### config.mk
export PLATFORM = asap7
export DESIGN_NAME = cpu_param_flat
export DESIGN_NICKNAME = d
export VERILOG_FILES = /design/src/rtl/cpu_param_if.sv /design/src/rtl/cpu_param.sv /design/src/flat_wrapper.sv
export SDC_FILE = /design/constraint.sdc
export NUM_CORES = 1
export LEC_CHECK = 0
export BUFFER_PORTS_ARGS = -buffer_cell BUFx2_ASAP7_75t_R
export CORE_ASPECT_RATIO = 1.25
export CORE_MARGIN = 1.5
export CORE_UTILIZATION = 57
export CORNER = TC
export CTS_CLUSTER_DIAMETER = 25
export CTS_CLUSTER_SIZE = 20
export DETAILED_ROUTE_END_ITERATION = 10
export GPL_ROUTABILITY_DRIVEN = 0
export GPL_TIMING_DRIVEN = 0
export PLACE_DENSITY_LB_ADDON = 0.12
export SYNTH_ARGS = -nofsm -noshare
export SYNTH_HDL_FRONTEND = slang
export SYNTH_SLANG_ARGS = --single-unit
export TNS_END_PERCENT = 10
### constraint.sdc
# times in ps, capacitances in fF
create_clock -name clk -period 464 [get_ports clk]
set_input_delay 23.2 -clock clk [delete_from_list [all_inputs] [get_ports clk]]
set_output_delay 23.2 -clock clk [all_outputs]
set_load 3 [all_outputs]
### src/rtl/cpu_param_if.sv
// Loader/consumer-facing bus of the accumulator core: program port and the
// valid/ready output channel, plus the halted status.
interface cpu_param_if #(
    parameter int DATA_W = 8,
    parameter int ADDR_W = 4
);
    logic              prog;
    logic [ADDR_W-1:0] prog_addr;
    logic [DATA_W-1:0] prog_data;
    logic [DATA_W-1:0] out_data;
    logic              out_valid;
    logic              out_ready;
    logic              halted;

    modport master (
        output prog, prog_addr, prog_data, out_ready,
        input  out_data, out_valid, halted
    );

    modport slave (
        input  prog, prog_addr, prog_data, out_ready,
        output out_data, out_valid, halted
    );
endinterface

### src/rtl/cpu_param.sv
// Parametrised accumulator CPU with variable-length microcode, logic ops,
// conditional jumps, HLT and a valid/ready output port with backpressure.
module cpu_param #(
    parameter int DATA_W = 8,
    parameter int ADDR_W = 4
) (
    input  logic         clk,
    input  logic         rst_n,
    cpu_param_if.slave   bus
);
    // state | meaning
    // F0    | MAR <= PC
    // F1    | IR <= RAM[MAR], PC++
    // E0    | decode; single-step ops finish, memory ops latch MAR
    // E1    | memory read/write step
    // E2    | ALU result and flag update
    // OW    | output waiting for out_ready, everything frozen
    // HLT   | halted until reset or prog
    localparam logic [2:0] S_F0  = 3'd0;
    localparam logic [2:0] S_F1  = 3'd1;
    localparam logic [2:0] S_E0  = 3'd2;
    localparam logic [2:0] S_E1  = 3'd3;
    localparam logic [2:0] S_E2  = 3'd4;
    localparam logic [2:0] S_OW  = 3'd5;
    localparam logic [2:0] S_HLT = 3'd6;

    localparam logic [3:0] OP_NOP = 4'h0;
    localparam logic [3:0] OP_LDA = 4'h1;
    localparam logic [3:0] OP_ADD = 4'h2;
    localparam logic [3:0] OP_OUT = 4'h3;
    localparam logic [3:0] OP_JMP = 4'h4;
    localparam logic [3:0] OP_STA = 4'h5;
    localparam logic [3:0] OP_LDI = 4'h6;
    localparam logic [3:0] OP_SUB = 4'h7;
    localparam logic [3:0] OP_JMZ = 4'h8;
    localparam logic [3:0] OP_CMP = 4'h9;
    localparam logic [3:0] OP_JMC = 4'hA;
    localparam logic [3:0] OP_AND = 4'hB;
    localparam logic [3:0] OP_OR  = 4'hC;
    localparam logic [3:0] OP_XOR = 4'hD;
    localparam logic [3:0] OP_JNZ = 4'hE;
    localparam logic [3:0] OP_HLT = 4'hF;

    logic [DATA_W-1:0] r_mem [0:(1<<ADDR_W)-1];

    logic [2:0]        r_state;
    logic [ADDR_W-1:0] r_pc;
    logic [ADDR_W-1:0] r_mar;
    logic [DATA_W-1:0] r_ir;
    logic [DATA_W-1:0] r_a;
    logic [DATA_W-1:0] r_b;
    logic              r_z;
    logic              r_c;
    logic [DATA_W-1:0] r_out_data;
    logic              r_out_valid;
    logic              r_halted;

    logic [3:0]        w_opcode;
    logic [ADDR_W-1:0] w_operand;
    logic [DATA_W-1:0] w_operand_ext;
    logic [DATA_W-1:0] w_mem_rd;
    logic [DATA_W:0]   w_res;
    logic              w_unused_ir;

    assign w_opcode      = r_ir[DATA_W-1 -: 4];
    assign w_operand     = r_ir[ADDR_W-1:0];
    assign w_operand_ext = {{(DATA_W-ADDR_W){1'b0}}, w_operand};
    assign w_mem_rd      = r_mem[r_mar];
    assign w_unused_ir   = ^r_ir;

    assign bus.out_data  = r_out_data;
    assign bus.out_valid = r_out_valid;
    assign bus.halted    = r_halted;

    // Carry/borrow lands in the extra top bit; logic ops leave it 0 so C clears.
    always_comb begin
        w_res = '0;
        case (w_opcode)
            OP_ADD:         w_res = {1'b0, r_a} + {1'b0, r_b};
            OP_SUB, OP_CMP: w_res = {1'b0, r_a} - {1'b0, r_b};
            OP_AND:         w_res = {1'b0, r_a & r_b};
            OP_OR:          w_res = {1'b0, r_a | r_b};
            OP_XOR:         w_res = {1'b0, r_a ^ r_b};
            default:        w_res = '0;
        endcase
    end

    // RAM has no reset; the loader may write even while rst_n is low.
    always_ff @(posedge clk) begin
        if (bus.prog) begin
            r_mem[bus.prog_addr] <= bus.prog_data;
        end else if (rst_n && r_state == S_E1 && w_opcode == OP_STA) begin
            r_mem[r_mar] <= r_a;
        end
    end

    always_ff @(posedge clk) begin
        if (!rst_n) begin
            r_state     <= S_F0;
            r_pc        <= '0;
            r_mar       <= '0;
            r_ir        <= '0;
            r_a         <= '0;
            r_b         <= '0;
            r_z         <= 1'b0;
            r_c         <= 1'b0;
            r_out_data  <= '0;
            r_out_valid <= 1'b0;
            r_halted    <= 1'b0;
        end else if (bus.prog) begin
            r_state     <= S_F0;
            r_pc        <= '0;
            r_out_valid <= 1'b0;
            r_halted    <= 1'b0;
        end else begin
            case (r_state)
                S_F0: begin
                    r_mar   <= r_pc;
                    r_state <= S_F1;
                end
                S_F1: begin
                    r_ir    <= w_mem_rd;
                    r_pc    <= r_pc + ADDR_W'(1);
                    r_state <= S_E0;
                end
                S_E0: begin
                    case (w_opcode)
                        OP_NOP: r_state <= S_F0;
                        OP_LDI: begin
                            r_a     <= w_operand_ext;
                            r_state <= S_F0;
                        end
                        OP_JMP: begin
                            r_pc    <= w_operand;
                            r_state <= S_F0;
                        end
                        OP_JMZ: begin
                            if (r_z) r_pc <= w_operand;
                            r_state <= S_F0;
                        end
                        OP_JNZ: begin
                            if (!r_z) r_pc <= w_operand;
                            r_state <= S_F0;
                        end
                        OP_JMC: begin
                            if (r_c) r_pc <= w_operand;
                            r_state <= S_F0;
                        end
                        OP_OUT: begin
                            r_out_data  <= r_a;
                            r_out_valid <= 1'b1;
                            r_state     <= S_OW;
                        end
                        OP_HLT: begin
                            r_halted <= 1'b1;
                            r_state  <= S_HLT;
                        end
                        default: begin
                            r_mar   <= w_operand;
                            r_state <= S_E1;
                        end
                    endcase
                end
                S_E1: begin
                    if (w_opcode == OP_LDA) begin
                        r_a     <= w_mem_rd;
                        r_state <= S_F0;
                    end else if (w_opcode == OP_STA) begin
                        r_state <= S_F0;
                    end else begin
                        r_b     <= w_mem_rd;
                        r_state <= S_E2;
                    end
                end
                S_E2: begin
                    if (w_opcode != OP_CMP) r_a <= w_res[DATA_W-1:0];
                    r_c     <= w_res[DATA_W];
                    r_z     <= (w_res[DATA_W-1:0] == '0);
                    r_state <= S_F0;
                end
                S_OW: begin
                    if (bus.out_ready) begin
                        r_out_valid <= 1'b0;
                        r_state     <= S_F0;
                    end
                end
                S_HLT:   r_state <= S_HLT;
                default: r_state <= S_F0;
            endcase
        end
    end
endmodule
### src/flat_wrapper.sv
// flat-port wrapper written by rule: the top's interface ports become plain ports
module cpu_param_flat 
#(
    parameter int DATA_W = 8,
    parameter int ADDR_W = 4
)
  (clk, rst_n, bus_prog, bus_prog_addr, bus_prog_data, bus_out_ready, bus_out_data, bus_out_valid, bus_halted);
  cpu_param_if #(.DATA_W(DATA_W), .ADDR_W(ADDR_W)) bus_i ();
  input  logic clk;
  input  logic rst_n;
  input wire logic [$bits(bus_i.prog)-1:0] bus_prog;
  input wire logic [$bits(bus_i.prog_addr)-1:0] bus_prog_addr;
  input wire logic [$bits(bus_i.prog_data)-1:0] bus_prog_data;
  input wire logic [$bits(bus_i.out_ready)-1:0] bus_out_ready;
  output wire logic [$bits(bus_i.out_data)-1:0] bus_out_data;
  output wire logic [$bits(bus_i.out_valid)-1:0] bus_out_valid;
  output wire logic [$bits(bus_i.halted)-1:0] bus_halted;
  assign bus_i.prog = bus_prog;
  assign bus_i.prog_addr = bus_prog_addr;
  assign bus_i.prog_data = bus_prog_data;
  assign bus_i.out_ready = bus_out_ready;
  assign bus_out_data = bus_i.out_data;
  assign bus_out_valid = bus_i.out_valid;
  assign bus_halted = bus_i.halted;
  cpu_param #(.DATA_W(DATA_W), .ADDR_W(ADDR_W)) u_core (.clk(clk), .rst_n(rst_n), .bus(bus_i));
endmodule
==> reports/metrics.yaml <==
synth-simple-area-share_pct: 22.2
avgSynthCellArea_um2: 0.122
ys_top_cells_by_area: "DFFHQNx1 34%, OA21x2 9.8%, NAND2x1 9.5%"
wire_per_inst_um: 2.62
maxSlewViolCount: 0
switching_share_pct: 25.7
synth_cells: 1249
synth_nets: 1266
post-route-min-period_ps: 455
async_reset_ff_share_pct: 0
setup_viol: 0
cp_slowest_stage_delay_ps: 68
finalClockSkew_ps: 6.73
drtPass1Iterations: 4
final_util_pct: 63.2
dr_wl_m4_um: 276
initial_core_util_pct: 57.8
arrival_ps: 533
grt_max_degree: 17
synth_flop_cell: "DFFHQNx1"
synth_comb_area_leader: "compound AO/OA/AOI/OAI gates"
rows: 67
power_density_nw_per_um2: 8690
fp.dieH_um: 21.3
fillers: 1495
fin_crit_sh_pct: 98.2
worst_pin_slew_ps: 106
p_switching_uw: 372
seq_area_um2: 52.2
final_cells: 1457
portBuffers: 25
synth_top_area_share_pct: 34.2
cp_max_fo: 9
p_leak_uw: 0.158
gr-total-overflow: 0
cp_slowest_cell: "DFFHQNx1"
detailed_place_hpwl_um: 2840
ios: 26
synthToLayoutAreaGrowth_pct: 9.37
synth-xor-area-share_pct: 0.842
pwr-share-comb_pct: 23.9
yosys.area.top_type: "DFFHQNx1"
ir_worst_vdd_v: 0.00346
pwr-share-seq_pct: 43.4
yosysMostFrequentCell: "DFFHQNx1"
dpl_cell_area_um2: 158
slew-limit-headroom_pct: 66.8
drc: 0
cp_cell_sequence: "INVx2 -> OR4x1 -> BUFx6f -> AND3x1 -> XNOR2x2 -> FAx1 -> AO33x2 -> OAI22x1 -> XOR2x2 -> AO22x1 -> AO221x1 -> OA211x2"
n_antenna_cell: 0
yosysSeqAreaShare_pct: 34.2
insertion_delay_ps: 87
ctsRootBufferMaster: "BUFx4"
required_ps: 542
max_freq_ghz: 2.20
wl_m2_um: 1260
min_path_cells: 5
ant_nets: 0
nNetsFinal: 1328
routed_via_density: 8.09
synth_top_cells_by_count: "179 x DFFHQNx1, 166 x NAND2x1, 162 x AO21x1, 147 x OA21x2, 113 x INVx1"
endpoint_kind: "flip-flop"
worst-setup-path-type: "reg -> reg"
grt_pass1_wl_um: 5720
cts.path.max_buffers: 2
cts_buffers: 17
dpl_worst_slack_ps: -55.3
core-area_um2: 264
finish.instance_area_um2: 167
ys_types: 46
dp_cells: 1408
synthAdderAreaFrac_pct: 0.134
status: "complete, no violations"
grt_pass1_vias: 10600
die_w_um: 17.6
ys.warnings.count: 1
power_frac_clock_pct: 32.7
clk_pin_slew_worst_paths_ps: 19
mappedNetlistArea_um2: 152
r2r_slack_ps: 9
setup_ws_ps: 8.50
drt_wl_total_um: 3820
drtIter0Drc: 244
multi_input_comb_area_um2: 86.8
p_int_uw: 1080
die-area_um2: 375
worst_hold_path_type: "in -> reg"
rr_worst_depth: 12
tritoncts: "built"
drive_above_1_share_pct: 38.1
h-tree-depth: 4
gr-usage-all-layers_pct: 12.1
synth_seq_cells: 179
hold_viol: 0
synth_compound_area_share_pct: 33.7
cts.sinks: 179
wl_m3_um: 2160
num_vias: 11800
max_cap_viol_count: 0
critPathLaunchType: "flip-flop"
-- path summary, 6_finish.rpt --
check,startpoint,end
worst max register to register,u_core.r_ir[6],u_core.r_a[4]
worst min register to register,u_core.bus.halted,u_core.bus.halted
worst max-delay path,u_core.r_ir[6],u_core.r_a[4]
worst min-delay path,rst_n,u_core.r_c
-- kinds of logic after synthesis --
kind of cell,after synthesis
AOI/OAI and AO/OA,478
xor gates and xnor gates,8
adders and majority gates,1
buffers and inverters,219
DFF,179
and+or+nand+nor,364
-- worst max-delay path, delay by kind of cell (launching register included) --
family	cells	cell delay [ps]
AOI/OAI and AO/OA	5	178
xor gates and xnor gates	2	64
adders and majority gates	1	26
buffers and inverters	2	39
DFF	1	68
and+or+nand+nor	2	66
-- through the flow --
step / hold WS [ps] / total power, µW / TNS [ps]
5_1_grt: 0.642 / 1480 / -1.95
2_1_floorplan: 27.4 / 942 / 0
3_3_place_gp: 47.2 / 981 / -189
6_report: 2.06 / 1450 / 0
4_1_cts: 1.89 / 1450 / 0
3_5_place_dp: 48.1 / 984 / -189
-- placed cells by master, fill, tap and decap left out, types with 11 or more instances in the layout --
| master | count |
|---|---|
| INVx1 | 113 |
| AND4x1 | 11 |
| AO21x1 | 162 |
| OA21x2 | 147 |
| BUFx10 | 19 |
| BUFx3 | 28 |
| OR4x1 | 13 |
| OA211x2 | 99 |
| AO32x1 | 11 |
| AND2x2 | 29 |
| OAI21x1 | 14 |
| OR3x1 | 46 |
| BUFx2 | 103 |
| NOR2x1 | 33 |
| DFFHQNx1 | 179 |
| AND3x1 | 23 |
| NAND2x1 | 166 |
-- registers in the layout (all words and copies together) (netlist names), 3 cells and up, named ones only --
signal,cells
u_core.r_mem,128
u_core.bus.out_data,8
u_core.r_a,8
u_core.r_b,8
u_core.r_ir,8
u_core.r_mar,4
u_core.r_pc,4
u_core.r_state,3
-- routing by layer --
metal	GRT usage, %	share of wire, %
M5	2.85	3.1
M6	0	0
M4	1.76	7.2
M3	29.0	57
M2	24.1	33
M7	0	0
-- repair_timing --
action	in CTS	in global routing
hold buffers	4	0
pin swaps	2	0
hold endpoints to repair	9	0
resized for setup	3	1
endpoints found under the setup margin	4	3
setup buffers	8	7
-- power by group through the flow --
stage	clock, µW	combinational, µW	sequential (µW)
2_1_floorplan	0	304	638
3_3_place_gp	0	337	644
5_1_grt	488	360	631
4_1_cts	474	344	629
3_5_place_dp	0	340	644
6_report	473	347	628
-- area by class of cell --
type / count / area share [%]
Inverter: 120 / 3.24
Timing Repair Buffer: 44 / 2.06
Clock buffer: 27 / 3.81
Sequential cell: 179 / 31.3
Clock inverter: 4 / 0.359
Multi-Input combinational cell: 851 / 52.0
Buffer: 98 / 4.84
Tap cell: 134 / 2.34
Power figures use the tool's default switching activity.
